`src/rtl/hdmi_tx_formatter_if.sv`:
```
// Video bus from the colour converter into the formatter, and the pin-side bus
// from the formatter to the ADV7511.
interface hdmi_tx_formatter_if #(
    parameter int unsigned DATA_W = 16
);
    logic [DATA_W-1:0] vid_data;
    logic              vid_de;
    logic              vid_hsync;
    logic              vid_vsync;

    logic              hdmi_clk;
    logic [DATA_W-1:0] hdmi_data;
    logic              hdmi_de;
    logic              hdmi_hsync;
    logic              hdmi_vsync;

    modport master (
        output vid_data, vid_de, vid_hsync, vid_vsync,
        input  hdmi_clk, hdmi_data, hdmi_de, hdmi_hsync, hdmi_vsync
    );

    modport slave (
        input  vid_data, vid_de, vid_hsync, vid_vsync,
        output hdmi_clk, hdmi_data, hdmi_de, hdmi_hsync, hdmi_vsync
    );
endinterface

```
`src/rtl/hdmi_tx_formatter.sv`:
```
// HDMI transmitter output stage: frame-aligned enable/disable gating, colour mute,
// sync polarity, output pipeline and active-line length checking.
module hdmi_tx_formatter #(
    parameter int unsigned DATA_W      = 16,
    parameter int unsigned PIPE_STAGES = 1,
    parameter int unsigned ACTIVE_W    = 1920,
    parameter bit          HSYNC_POL   = 1'b1,
    parameter bit          VSYNC_POL   = 1'b1,
    parameter bit          CLK_INVERT  = 1'b0
) (
    input  logic                  clk_pixel,
    input  logic                  rst,
    input  logic                  enable,
    input  logic                  force_mute,
    input  logic [DATA_W-1:0]     mute_color,
    input  logic                  line_err_clr,
    hdmi_tx_formatter_if.slave    bus,
    output logic                  active,
    output logic                  line_err,
    output logic [7:0]            err_count
);
    localparam int unsigned CW = $clog2(ACTIVE_W + 2);
    localparam int unsigned SW = DATA_W + 3;
    localparam logic [CW-1:0] CNT_MAX = '1;
    localparam logic [CW-1:0] CNT_EXP = CW'(ACTIVE_W);
    localparam logic [SW-1:0] STAGE_RST = {1'b0, ~HSYNC_POL, ~VSYNC_POL, DATA_W'(0)};

    typedef enum logic [1:0] {
        ST_IDLE,
        ST_WAIT_FRAME,
        ST_ACTIVE,
        ST_STOPPING
    } state_t;

    state_t                        state;
    state_t                        state_nxt;
    logic                          vsync_d;
    logic                          de_d;
    logic                          vs_rise;
    logic                          de_rise;
    logic                          de_fall;
    logic                          running;
    logic                          line_ok;
    logic                          line_bad;
    logic [CW-1:0]                 line_cnt;
    logic                          mux_de;
    logic                          mux_hs;
    logic                          mux_vs;
    logic [DATA_W-1:0]             mux_data;
    logic [DATA_W-1:0]             pass_data;
    logic [SW-1:0]                 stage_in;
    logic [PIPE_STAGES-1:0][SW-1:0] pipe_q;
    logic [PIPE_STAGES:0][SW-1:0]   chain;

    assign vs_rise   = bus.vid_vsync & ~vsync_d;
    assign de_rise   = bus.vid_de & ~de_d;
    assign de_fall   = ~bus.vid_de & de_d;
    assign running   = (state == ST_ACTIVE) || (state == ST_STOPPING);
    assign pass_data = (force_mute && bus.vid_de) ? mute_color : bus.vid_data;

    // Next state and gating mux; syncs are handled active-high here and polarised below.
    always_comb begin
        state_nxt = state;
        mux_de    = 1'b0;
        mux_hs    = 1'b0;
        mux_vs    = 1'b0;
        mux_data  = '0;
        case (state)
            ST_IDLE: begin
                if (enable) state_nxt = ST_WAIT_FRAME;
            end
            ST_WAIT_FRAME: begin
                mux_hs = bus.vid_hsync;
                mux_vs = bus.vid_vsync;
                if (!enable)      state_nxt = ST_IDLE;
                else if (vs_rise) state_nxt = ST_ACTIVE;
            end
            ST_ACTIVE: begin
                mux_de   = bus.vid_de;
                mux_hs   = bus.vid_hsync;
                mux_vs   = bus.vid_vsync;
                mux_data = pass_data;
                if (!enable) state_nxt = ST_STOPPING;
            end
            ST_STOPPING: begin
                mux_de   = bus.vid_de;
                mux_hs   = bus.vid_hsync;
                mux_vs   = bus.vid_vsync;
                mux_data = pass_data;
                // A pending re-enable keeps the stream running across the frame boundary.
                if (enable)       state_nxt = ST_ACTIVE;
                else if (vs_rise) state_nxt = ST_IDLE;
            end
            default: state_nxt = ST_IDLE;
        endcase
    end

    assign stage_in = {mux_de, mux_hs ^ ~HSYNC_POL, mux_vs ^ ~VSYNC_POL, mux_data};
    assign chain    = {pipe_q, stage_in};

    // Output pipeline: every stage shifts every cycle, no stalls.
    always_ff @(posedge clk_pixel) begin
        if (rst) pipe_q <= {PIPE_STAGES{STAGE_RST}};
        else     pipe_q <= chain[PIPE_STAGES-1:0];
    end

    assign {bus.hdmi_de, bus.hdmi_hsync, bus.hdmi_vsync, bus.hdmi_data} = pipe_q[PIPE_STAGES-1];

    // Behavioural equivalent of the forwarding ODDR; its reset is tied off so it runs through rst.
    assign bus.hdmi_clk = clk_pixel ^ CLK_INVERT;

    assign line_bad = de_fall && line_ok && (state != ST_IDLE) && (line_cnt != CNT_EXP);

    // State register, edge detectors and line-length checker.
    always_ff @(posedge clk_pixel) begin
        if (rst) begin
            state     <= ST_IDLE;
            active    <= 1'b0;
            vsync_d   <= 1'b1;
            de_d      <= 1'b0;
            line_ok   <= 1'b0;
            line_cnt  <= '0;
            line_err  <= 1'b0;
            err_count <= 8'd0;
        end else begin
            state   <= state_nxt;
            active  <= (state_nxt == ST_ACTIVE) || (state_nxt == ST_STOPPING);
            vsync_d <= bus.vid_vsync;
            de_d    <= bus.vid_de;

            if (de_rise) begin
                line_cnt <= CW'(1);
                line_ok  <= running;
            end else if (bus.vid_de && (line_cnt != CNT_MAX)) begin
                line_cnt <= line_cnt + CW'(1);
            end
            if (state == ST_IDLE) line_ok <= 1'b0;

            if (line_bad) begin
                line_err <= 1'b1;
                if (line_err_clr)             err_count <= 8'd1;
                else if (err_count != 8'hFF)  err_count <= err_count + 8'd1;
            end else if (line_err_clr) begin
                line_err  <= 1'b0;
                err_count <= 8'd0;
            end
        end
    end
endmodule

```
`src/flat_wrapper.sv`:
```
// flat-port wrapper written by rule: the top's interface ports become plain ports
module hdmi_tx_formatter_flat 
#(
    parameter int unsigned DATA_W      = 16,
    parameter int unsigned PIPE_STAGES = 1,
    parameter int unsigned ACTIVE_W    = 1920,
    parameter bit          HSYNC_POL   = 1'b1,
    parameter bit          VSYNC_POL   = 1'b1,
    parameter bit          CLK_INVERT  = 1'b0
)
  (clk_pixel, rst, enable, force_mute, mute_color, line_err_clr, active, line_err, err_count, bus_vid_data, bus_vid_de, bus_vid_hsync, bus_vid_vsync, bus_hdmi_clk, bus_hdmi_data, bus_hdmi_de, bus_hdmi_hsync, bus_hdmi_vsync);
  hdmi_tx_formatter_if #(.DATA_W(DATA_W)) bus_i ();
  input  logic clk_pixel;
  input  logic rst;
  input  logic enable;
  input  logic force_mute;
  input  logic [DATA_W-1:0] mute_color;
  input  logic line_err_clr;
  output logic active;
  output logic line_err;
  output logic [7:0] err_count;
  input wire logic [$bits(bus_i.vid_data)-1:0] bus_vid_data;
  input wire logic [$bits(bus_i.vid_de)-1:0] bus_vid_de;
  input wire logic [$bits(bus_i.vid_hsync)-1:0] bus_vid_hsync;
  input wire logic [$bits(bus_i.vid_vsync)-1:0] bus_vid_vsync;
  output wire logic [$bits(bus_i.hdmi_clk)-1:0] bus_hdmi_clk;
  output wire logic [$bits(bus_i.hdmi_data)-1:0] bus_hdmi_data;
  output wire logic [$bits(bus_i.hdmi_de)-1:0] bus_hdmi_de;
  output wire logic [$bits(bus_i.hdmi_hsync)-1:0] bus_hdmi_hsync;
  output wire logic [$bits(bus_i.hdmi_vsync)-1:0] bus_hdmi_vsync;
  assign bus_i.vid_data = bus_vid_data;
  assign bus_i.vid_de = bus_vid_de;
  assign bus_i.vid_hsync = bus_vid_hsync;
  assign bus_i.vid_vsync = bus_vid_vsync;
  assign bus_hdmi_clk = bus_i.hdmi_clk;
  assign bus_hdmi_data = bus_i.hdmi_data;
  assign bus_hdmi_de = bus_i.hdmi_de;
  assign bus_hdmi_hsync = bus_i.hdmi_hsync;
  assign bus_hdmi_vsync = bus_i.hdmi_vsync;
  hdmi_tx_formatter #(.DATA_W(DATA_W), .PIPE_STAGES(PIPE_STAGES), .ACTIVE_W(ACTIVE_W), .HSYNC_POL(HSYNC_POL), .VSYNC_POL(VSYNC_POL), .CLK_INVERT(CLK_INVERT)) u_core (.clk_pixel(clk_pixel), .rst(rst), .enable(enable), .force_mute(force_mute), .mute_color(mute_color), .line_err_clr(line_err_clr), .bus(bus_i), .active(active), .line_err(line_err), .err_count(err_count));
endmodule
```
`config.mk`:
```
export PLATFORM = asap7
export DESIGN_NAME = hdmi_tx_formatter_flat
export DESIGN_NICKNAME = d
export VERILOG_FILES = /design/src/rtl/hdmi_tx_formatter_if.sv /design/src/rtl/hdmi_tx_formatter.sv /design/src/flat_wrapper.sv
export SDC_FILE = /design/constraint.sdc
export NUM_CORES = 1
export LEC_CHECK = 0
export ABC_CLOCK_PERIOD_IN_PS = 340
export BUFFER_PORTS_ARGS = -buffer_cell BUFx2_ASAP7_75t_R
export CORE_ASPECT_RATIO = 1.4
export CORE_MARGIN = 1
export CORE_UTILIZATION = 31
export CORNER = TC
export CTS_CLUSTER_DIAMETER = 20
export DETAILED_ROUTE_END_ITERATION = 8
export SLEW_MARGIN = 30
export SYNTH_ARGS = -nofsm -noshare
export SYNTH_HDL_FRONTEND = slang
export SYNTH_SLANG_ARGS = --single-unit
```
`constraint.sdc`:
```
# times in ps, capacitances in fF
create_clock -name clk_pixel -period 340 [get_ports clk_pixel]
set_input_delay 34 -clock clk_pixel [delete_from_list [all_inputs] [get_ports clk_pixel]]
set_output_delay 34 -clock clk_pixel [all_outputs]
set_load 0.5 [all_outputs]
```
# Yosys cells after proc, flatten, opt, wreduce, memory -nomap -nowiden
# Index checks and enable logic that the tools add are counted.
dict set report totals {
  ff_bits 45
  latch_bits 0
  mem_bits_rw 0
  mem_bits_ro 0
  out_inout_bits 30
  word_cells 64
  mem_count 0
}
dict set report classes {
  add_sub_neg 2
  mul 0
  n_div 0
  order_cmp 0
  eq_ne 8
  n_shift 0
  muxes 16
  n_bitwise 8
  reduce_logical 19
}
# op count
set ops {}
lappend ops {{8-bit two-way mux} 4}
lappend ops {{11-bit inequality test (second input constant)} 2}
lappend ops {{16-bit two-way mux} 1}
lappend ops {{2-bit two-way mux} 6}
lappend ops {{11-bit by 1-bit adder with 11-bit output (second input constant)} 1}
lappend ops {{2-bit OR reduction} 5}
lappend ops {{8-bit by 1-bit adder with 8-bit output (second input constant)} 1}
lappend ops {{2-bit == test (second input constant)} 4}
lappend ops {{8-bit inequality test (second input constant)} 1}
lappend ops {{2-bit one-hot mux with 4 select lines} 1}
lappend ops {{2-bit nonzero test} 4}
lappend ops {{1-bit logical AND} 5}
lappend ops {{1-bit NOT} 5}
lappend ops {{1-bit two-way mux} 4}
lappend ops {{1-bit AND} 3}
lappend ops {{3-bit OR reduction} 1}
lappend ops {{2-bit by 1-bit == test with 1-bit output (second input constant)} 1}
lappend ops {{2-bit zero test} 1}
lappend ops {{1-bit logical OR} 2}
lappend ops {{2-bit AND reduction} 1}

# Depth between registers and ports, before layout
# Gate-level depths: netlist of run 1.
dict set report depth {
  word_depth 7
  mapped_depth 6
  ltp_nobuf 4
}

==> impl_results.md, run 1 <==
* Run status: finished, final reports clean
* Core Area at roughly 100 um^2
* HPWL after detailed placement at between 500 and 600 um
* Filler instances at just over 500
* GR peak layer: M3
* Via count at about 2300
* Inserted Clock Buffers at 5
* Buffers on Ports at 69
* Routing usage on M3 at between 10% and 20%
* Max Slew Vio Count at 0
* Full die area at ~150 um^2
* H-Tree Depth at 2
* CP arrival at roughly 250 ps
* Initial drt markers at 31
* Finished Layout Cells at about 410
* Drt via density at around 5.7
* Setup CP Type: clock port to output pin
* Hold_ws at around 9 ps
* 1st-pass router iterations at 2
* Yosys top cell by area: DFFHQNx1
* Final Hold Viols at 0
* M4 usage at under 10%
* TNS Setup at 0 ps
* Global-route wire length before repair at around 1000 um
* Least-Margin Pin Slew at around 110 ps
* Clk Latency, worst-skew pair at roughly 58 ps
* Fraction of registers with async set/reset at 0%
* Final instance area at ~40 um^2
* Most common library cells after synthesis: 44 x DFFHQNx1, 43 x INVx1, 24 x AO21x1, 23 x AND2x2, 23 x AND3x1
* Power Density at approximately 7200 nW/um^2
* WL per Instance at ~1.5 um
* CTS tree: built
* # IOs at 70
* Max-cap viol count at 0
* P_leak at 34.2 nW
* Synth Register Bits at 44
* Synth cell types at 30
* Routed wl M3 at 319 um
* Placed cell areas at between 30 and 40 um^2
* RSZ-0062 raised after global routing: no
* Top-count cell post-synth: DFFHQNx1
* Diode count at 0
* Worst vdd ir at 1580 uV
* Critical Path End Type: output pin
* Largest net degree at the start of global routing at 18
* Max-slew headroom at 64.6%
* # rows at 44
* Vias in the first global route at about 2400
* Top_reg_cell synth: DFFHQNx1
* Top cell type's share of synthesized area at roughly 40%
* Number of routed nets with antenna violations at 0
* Syn avg cell area at between 0.1 and 0.15 um^2
* Clock slew at reported path FFs at ~27 ps
* Fin nets at roughly 360
* Final wirelength at between 600 and 700 um
* Post-synthesis sequential area ratio at 40.0%
* Die Y-Extent at 14.0 um
* Chip width at between 10 and 15 um
* Wire length on M4 at around 36 um
* Top post-synthesis cells by area: DFFHQNx1 40%, AO21x1 6.5%, AND2x2 6.3%
* Area of the mapped netlist at about 32 um^2
* CP required at roughly 310 ps
* Cells after Synth at ~260
* GRT Overall Usage at approximately 5.4%
* Proportion of layout cells with a drive suffix above 1 at roughly two fifths
* Overflow after GRT at 0
* Finish-stage setup viols at 0
* Mapped Nets at ~300
* CTS root buf: BUFx4
* Yosys Warn Count at 1
* RePlAce Congestion at about 0.54
* Skew final at between 4 and 5 ps
* Setup Buffers After CTS at 0
* FF+latch area at 12.8 um^2
* Area occupied by multi-input gates at around 16 um^2
* Buffer depth of the longest clock path at 2
* Final Power at about 280 uW
* Placed cell count at around 400
* Worst setup SP type: clock port
* M2 usage at 9.57%
* WL M2 at between 200 and 250 um
* P&R area growth vs syn at 23.7%
* Initial Util at 31.6%
* Residual DRC count at 0
* Worst-path maximum fanout at 12
* Hold Path Class: input pin to flop
-- path summary, 6_finish.rpt --
kind	from	to	slack, ps	cells past startpoint
max	clk_pixel	bus_hdmi_clk	53	3
max reg2reg	u_core.err_count[4]	u_core.err_count[2]	82	4
min	rst	u_core.line_err	9	2
min reg2reg	u_core.err_count[7]	u_core.err_count[7]	62	1
-- where the power goes --
part	switching [mW]	leakage, nW	internal (mW)
logic	0.0138	23.5	0.0162
registers	0.00187	9.67	0.154
clock network	0.0504	1.11	0.0476
total	0.0661	34.2	0.218
-- worst max-delay path: stages --
cell,delay [ps]
BUFx4,25
BUFx4,34
BUFx2,23
-- routing by layer --
layer,vias to the layer above,share of wire (%)
M1,1003,-
M2,1169,34
M3,105,50
M4,70,5.6
M5,0,9.9
M6,0,0
M7,-,0
-- final cells by class --
type / instances / share of cell area (%)
clock buffers: 9 / 2.35
inverters: 43 / 4.74
multi-input cells: 157 / 40.8
flip-flops and latches: 44 / 32.3
well taps: 88 / 6.47
repair buffers: 72 / 13.3
-- through the flow --
stage          util (%)  setup slack, ps
3_5_place_dp       38.1             86.6
2_1_floorplan         -             94.4
4_1_cts            39.1             51.4
6_report           39.1             52.9
5_1_grt            39.1             48.4
3_3_place_gp       38.1             89.4
-- flip-flops by register name, summed over array words and instances (netlist names) --
signal,cells
u_core.line_cnt,11
u_core.active,1
u_core.de_d,1
u_core.line_err,1
u_core.vsync_d,1
u_core.err_count,8
u_core.state,1
u_core.pipe_q,19
u_core.line_ok,1
-- cell families after synthesis --
group,count (synthesis),synth area share [%]
buffers and inverters,57,9.46
AND/OR/NAND/NOR,105,31.7
XOR/XNOR,1,0.500
flip-flops,44,40.0
AO/OA/AOI/OAI,51,18.3
-- layout by cell type (no fill, tap or decap), types with 5 or more instances in the layout --
| cell | Yosys | final |
|---|---|---|
| AND2x2 | 23 | 23 |
| AND3x1 | 23 | 23 |
| AO21x1 | 24 | 24 |
| BUFx2 | 11 | 74 |
| BUFx4 | 0 | 5 |
| DFFHQNx1 | 44 | 44 |
| INVx1 | 43 | 43 |
| NAND2x1 | 6 | 6 |
| NOR2x1 | 12 | 12 |
| NOR3x1 | 5 | 5 |
| OA21x2 | 8 | 8 |
| OR2x2 | 8 | 8 |
| OR3x1 | 10 | 10 |
| OR4x1 | 7 | 7 |
-- repair_timing --
action,in CTS,in global routing
hold buffers,3,0
setup endpoints to repair,0,0
endpoints found under the hold margin,3,0
gates resized for setup,0,0
Note: power is estimated with default switching activity, not from simulation.
==> run 2: changes to the inputs <==
--- a/config.mk
+++ b/config.mk
@@ -5,7 +5,8 @@
 export SDC_FILE = /design/constraint.sdc
 export NUM_CORES = 1
 export LEC_CHECK = 0
-export ABC_CLOCK_PERIOD_IN_PS = 340
+export ABC_AREA = 1
+export ABC_CLOCK_PERIOD_IN_PS = 288
 export BUFFER_PORTS_ARGS = -buffer_cell BUFx2_ASAP7_75t_R
 export CORE_ASPECT_RATIO = 1.4
 export CORE_MARGIN = 1
==> constraint.sdc (replaced) <==
# times in ps, capacitances in fF
create_clock -name clk_pixel -period 288 [get_ports clk_pixel]
set_input_delay 28.8 -clock clk_pixel [delete_from_list [all_inputs] [get_ports clk_pixel]]
set_output_delay 28.8 -clock clk_pixel [all_outputs]
set_load 0.5 [all_outputs]
==> run 2 against run 1 <==
Against the previous run: count of clock-buffer cells in the layout shrank 3; sequential cell count is the same; wire length shrank 6.7%; final area grew 7.5%; via count shrank 3.1%; utilization grew 2.9 points; synthesized cell count shrank 3.5%; non-clock buffer count grew 31; clock power grew 15%; critical path type unchanged; largest cell class unchanged; largest power group unchanged.
==> impl_results.md, run 2 <==
* RSZ-0062 raised after global routing: no
* Core Area at around 100 um^2
* Most common cell after layout, fill and taps aside: BUFx2
* Buffer depth of the longest clock path at 2
* Worst setup SP type: clock port
* Initial Util at 31.5%
* Setup Buffers After CTS at 0
* HPWL after detailed placement at approximately 470 um
* Gate power share at 11.5%
* GRT Overall Usage at 5.16%
* Sequential cell fraction of total power at 54.9%
* Critical Path End Type: output pin
* Inserted Clock Buffers at 5
* Commonest non-fill, non-tap cells in the layout: 102 x BUFx2, 45 x INVx1, 44 x DFFHQNx1
* Hold Path Class: input pin to flop
* Max-cap viol count at 0
* Area occupied by multi-input gates at 16.6 um^2
* Syn avg cell area at about 0.13 um^2
* Largest regs: u_core.pipe_q (19), u_core.line_cnt (11), u_core.err_count (8)
* Synth cell types at 24
* Cells after Synth at about 250
* Initial drt markers at 44
* Yosys Warn Count at 1
* Largest Register: u_core.pipe_q
* Clk Latency, worst-skew pair at 59 ps
* Final Hold Viols at 0
* Post-synthesis sequential area ratio at between 40% and 50%
* Fin nets at roughly 390
* Fraction of registers with async set/reset at 0%
* Most common library cells after synthesis: 45 x INVx1, 44 x DFFHQNx1, 27 x OA21x2, 24 x NAND2x1, 18 x NOR2x1
* CTS root buf: BUFx4
* P_int at 243 uW
* Post-CTS resize count at 0
* Final Power at about 340 uW
* Least-Margin Pin Slew at about 110 ps
* Setup CP Type: clock port to output pin
* H-Tree Depth at 2
* Worst path top cell family by delay: buffers and inverters
* WL per Instance at 1.35 um
* Skew final at between 3 and 4 ps
* Full die area at approximately 150 um^2
* Clock power frac at roughly a third
* CP max-delay cell: BUFx4
* # IOs at 70
* TNS Setup at 0 ps
* Global-route wire length before repair at 982 um
* Largest net degree at the start of global routing at 18
* Worst r2r src: u_core.line_cnt[0]
* Synth Register Bits at 44
* Worst-path maximum fanout at 10
* Residual DRC count at 0
* Vias in the first global route at 2274
* P_leak at about 38 nW
* Drt via density at about 5
* Worst vdd ir at approximately 2800 uV
* Cts hold-fix bufs at 22
* CP required at between 200 and 300 ps
* Finish-stage setup viols at 0
* Top post-synthesis cells by area: DFFHQNx1 40%, OA21x2 8.6%, NAND2x1 6.6%
* Proportion of layout cells with a drive suffix above 1 at between 40 and 50%
* Worst path bufs/invs at 3
* Area of the mapped netlist at approximately 32 um^2
* Diode count at 0
* Top cell type's share of synthesized area at ~40%
* Max Slew Vio Count at 0
* Worst Setup SP: clk_pixel
* CP peak stage delay at approximately 36 ps
* Mapped Nets at a little under 300
* Number of routed nets with antenna violations at 0
* Final core utilization at 42.1%
* Top_reg_cell synth: DFFHQNx1
* # rows at between 40 and 50
* Clock slew at reported path FFs at around 29 ps
* Max reg flops at 19
* RePlAce Congestion at between 0.5 and 0.6
* Top-count cell post-synth: INVx1
* FF+latch area at between 10 and 15 um^2
* Switch Pwr at around 92 uW
* Overflow after GRT at 0
* Final wirelength at between 500 and 600 um
* Chip width at about 11 um
* Buffers on Ports at around 70
* 1st-pass router iterations at 4
* Max-slew headroom at between 60% and 70%
* Critical-path cell list: BUFx4 -> BUFx4 -> BUFx2
* Sw Ratio at between 20% and 30%
* CP arrival at around 230 ps
* Cell mode on critical path: BUFx4
* Filler instances at about 500
* Run status: finished, final reports clean
* Hold path start: line_err_clr
* Via count at 2275
* Die Y-Extent at around 14 um
* Yosys top cell by area: DFFHQNx1
* Power Density at approximately 7900 nW/um^2
* P&R area growth vs syn at 33.4%
* CTS tree: built
==> run 2: cell types whose count changed after synthesis, sizes merged, moves of 13 or more <==
cell,before,now
NAND2,6,25
AND2,23,5
AO21,24,6
OA21,8,27
AOI21,3,17
NOR2,12,25
AND3,23,5
==> run 2: per-layer routing <==
metal	wire length (um)	vias up	GRT usage, %	part of all wire (%)
M5	23	0	2.25	3.9
M6	0	0	0	0
M1	-	988	-	-
M4	81	21	4.32	14
M7	0	-	0	0
M2	208	1157	8.85	35
M3	282	109	10.0	47
==> run 2: cell families after synthesis <==
| group | after synthesis | synth area share [%] |
|---|---|---|
| DFF | 44 | 40.1 |
| and+or+nand+nor | 74 | 23.9 |
| buffers and inverters | 53 | 8.03 |
| xor gates and xnor gates | 8 | 4.01 |
| AOI/OAI and AO/OA | 70 | 23.9 |
==> run 2: final timing paths <==
| path | to | slack, ps | cells after the start |
|---|---|---|---|
| min reg2reg | u_core.pipe_q[17] | 68 | 2 |
| max reg2reg | u_core.line_cnt[1] | 33 | 7 |
| max | bus_hdmi_clk | 29 | 3 |
| min | u_core.err_count[7] | 1 | 3 |
==> run 2: worst register-to-register path: stages (launching register included) <==
cell and delay [ps]:
DFFHQNx1 79, NOR2x2 30, NAND2x2 27, NOR2x1 22, NAND2x1 16, OAI21x1 27
OA21x2 36, NOR2x2 10
==> run 2: power by group through the flow <==
stage	Combinational, mW	Sequential [mW]	Clock (mW)
6_report	0.0384	0.184	0.113
5_1_grt	0.0405	0.184	0.122
4_1_cts	0.0361	0.184	0.117
3_5_place_dp	0.0310	0.192	0.00436
3_3_place_gp	0.0308	0.192	0.00436
2_1_floorplan	0.0188	0.192	0.00436
==> run 2: through the flow <==
step / instances / hold WS (ps) / instance area (um^2) / setup slack [ps]
floorplan: 249 / 31.4 / 32.0 / 44.9
global placement: 401 / 41.9 / 39.2 / 36.6
detailed placement: 401 / 41.9 / 39.2 / 32.4
CTS: 431 / 0.534 / 41.8 / 26.9
global route: 442 / 0.942 / 42.6 / 22.5
finish: 442 / 1.37 / 42.6 / 29.5
==> run 2: final cells by class <==
type	instances	area share (%)
repair buffers	103	17.7
clock buffers	6	1.37
clock inverters	3	1.20
flip-flops and latches	44	30.1
well taps	88	6.02
multi-input cells	152	38.9
inverters	46	4.79
==> run 3: changes to the inputs <==
--- a/config.mk
+++ b/config.mk
@@ -6,14 +6,14 @@
 export NUM_CORES = 1
 export LEC_CHECK = 0
 export ABC_AREA = 1
-export ABC_CLOCK_PERIOD_IN_PS = 288
-export BUFFER_PORTS_ARGS = -buffer_cell BUFx2_ASAP7_75t_R
+export ABC_CLOCK_PERIOD_IN_PS = 280
 export CORE_ASPECT_RATIO = 1.4
 export CORE_MARGIN = 1
 export CORE_UTILIZATION = 31
 export CORNER = TC
 export CTS_CLUSTER_DIAMETER = 20
 export DETAILED_ROUTE_END_ITERATION = 8
+export DONT_BUFFER_PORTS = 1
 export SLEW_MARGIN = 30
 export SYNTH_ARGS = -nofsm -noshare
 export SYNTH_HDL_FRONTEND = slang
==> constraint.sdc (replaced) <==
# times in ps, capacitances in fF
create_clock -name clk_pixel -period 280 [get_ports clk_pixel]
set_input_delay 28 -clock clk_pixel [delete_from_list [all_inputs] [get_ports clk_pixel]]
set_output_delay 28 -clock clk_pixel [all_outputs]
set_load 0.5 [all_outputs]
==> run 3 against run 2 <==
Against the previous run: final area fell by 10%; sequential share of layout area up 3.4 points; via count down 8.7%; first-iteration DRC count fell by 20%; setup slack got worse by 7.3 ps; die area stayed put; sequential cell count stayed put.
==> impl_results.md, run 3 (synthesis gave the netlist of run 2 again) <==
* Run status: finished, final reports clean
* Buffers on Ports at 0
* RePlAce Congestion at 0.535
* Initial Util at a little under a third
* Buffer depth of the longest clock path at 2
* P&R area growth vs syn at 19.9%
* Finish-stage setup viols at 0
* Initial drt markers at 35
* Cts hold-fix bufs at 46
* 1st-pass router iterations at 3
* Worst vdd ir at 2310 uV
* Routing usage on M3 at about a tenth
* P_leak at between 30 and 40 nW
* Placed cell areas at 34.1 um^2
* Max Clk Rate at roughly 3900 MHz
* Max-cap viol count at 0
* CTS root buf: BUFx4
* CP required at between 300 and 400 ps
* M4 usage at under 10%
* Filler instances at 472
* Hold Path Class: input pin to flop
* Drt via density at roughly 5.4
* Max reg flops at 19
* TNS Setup at 0 ps
* Final Hold Viols at 0
* HPWL after detailed placement at around 440 um
* Chip width at ~11 um
* Residual DRC count at 0
* GRT Overall Usage at about 5.2%
* Cell mode on critical path: NAND2x1
* Clock slew at reported path FFs at 27 ps
* Power Density at between 8000 and 9000 nW/um^2
* Vias in the first global route at around 2100
* FF+latch area at 12.8 um^2
* Global-route wire length before repair at ~970 um
* Final core utilization at 37.8%
* Worst path bufs/invs at 1
* Proportion of layout cells with a drive suffix above 1 at approximately two fifths
* CP max-delay cell: DFFHQNx1
* Via count at ~2100
* Final worst path period share at around 90%
* # rows at between 40 and 50
* Post-CTS resize count at 0
* Diode count at 0
* Worst path top cell family by delay: simple AND/OR/NAND/NOR gates
* Inserted Clock Buffers at 5
* Final instance area at around 38 um^2
* Largest net degree at the start of global routing at 18
* Setup Buffers After CTS at 0
* Die Y-Extent at between 10 and 15 um
* WL per Instance at 1.51 um
* Finished Layout Cells at between 300 and 400
* Clk Latency, worst-skew pair at ~59 ps
* Critical Path End Type: flop
* GR peak layer: M3
* Area occupied by multi-input gates at between 15 and 20 um^2
* CP peak stage delay at around 69 ps
* R2r setup slk at 22 ps
* Critical-path cell list: NAND2x1 -> AND3x1 -> OAI21x1 -> NOR2x2 -> NAND2x1 -> AOI21x1 -> BUFx2
* CP arrival at 308 ps
* Full die area at 148 um^2
* H-Tree Depth at 2
* M2 usage at 9.03%
* # IOs at 70
* Final wirelength at around 600 um
* Largest Register: u_core.pipe_q
* Final Power at between 300 and 400 uW
* Max Slew Vio Count at 0
* Number of routed nets with antenna violations at 0
* Setup CP Type: flop to flop
* Most common cell after layout, fill and taps aside: BUFx2
* Worst-path maximum fanout at 6
* Clk sinks at 44
* CTS tree: built
* Placed cell count at 331
* Minimum clock period at 258 ps
* Fin nets at around 340
* Overflow after GRT at 0
* Commonest non-fill, non-tap cells in the layout: 47 x BUFx2, 45 x INVx1, 44 x DFFHQNx1
* Max-slew headroom at between 60% and 70%
* Skew final at between 4 and 5 ps
* Largest regs: u_core.pipe_q (19), u_core.line_cnt (11), u_core.err_count (8)
* Least-Margin Pin Slew at between 100 and 150 ps
* RSZ-0062 raised after global routing: no
* Worst setup SP type: flop
* Core Area at between 100 and 150 um^2
==> run 3: cell count changes in the layout (fill, tap and decap cells not counted), sizes merged <==
cell	previous run	this run
BUF	109	54
CKINVDC	1	0
==> run 3: final timing paths <==
check	endpoint	from	cells after the start
hold / removal	u_core.de_d	bus_vid_de	3
setup reg to reg	u_core.err_count[4]	u_core.active	7
setup / recovery	u_core.err_count[4]	u_core.active	7
hold reg to reg	u_core.line_err	u_core.line_err	3
==> run 3: report_power, final <==
part / internal [mW] / switching (mW)
combinational: 0.0122 / 0.0163
sequential: 0.187 / 0.00190
clock: 0.0427 / 0.0649
total: 0.242 / 0.0831
==> run 3: per-stage QoR <==
step	worst slack, ps	hold WS [ps]
3_3_place_gp	29.5	26.5
4_1_cts	19.6	0.332
6_report	22.2	1.38
3_5_place_dp	25.3	27.1
2_1_floorplan	36.9	30.6
5_1_grt	9.97	0.275
==> run 3: routing by layer <==
metal / vias to the layer above / wire length [um]
M1: 877 / -
M2: 1067 / 197
M3: 102 / 272
M4: 31 / 85
M5: 0 / 29
M6: 0 / 0
M7: - / 0
==> run 3: worst reg2reg max path: cells and delay by family (launching register included) <==
kind            cells  stage delay [ps]
simple gates        4              119
compound gates      2               41
flops               1               69
buf+inv             1               22
==> run 3: layout make-up <==
class / count / share of cell area [%]
repair buffers: 48 / 9.17
well taps: 88 / 6.69
clock buffers: 6 / 1.64
flip-flops and latches: 44 / 33.5
multi-input cells: 152 / 43.2
clock inverters: 2 / 0.456
inverters: 46 / 5.33
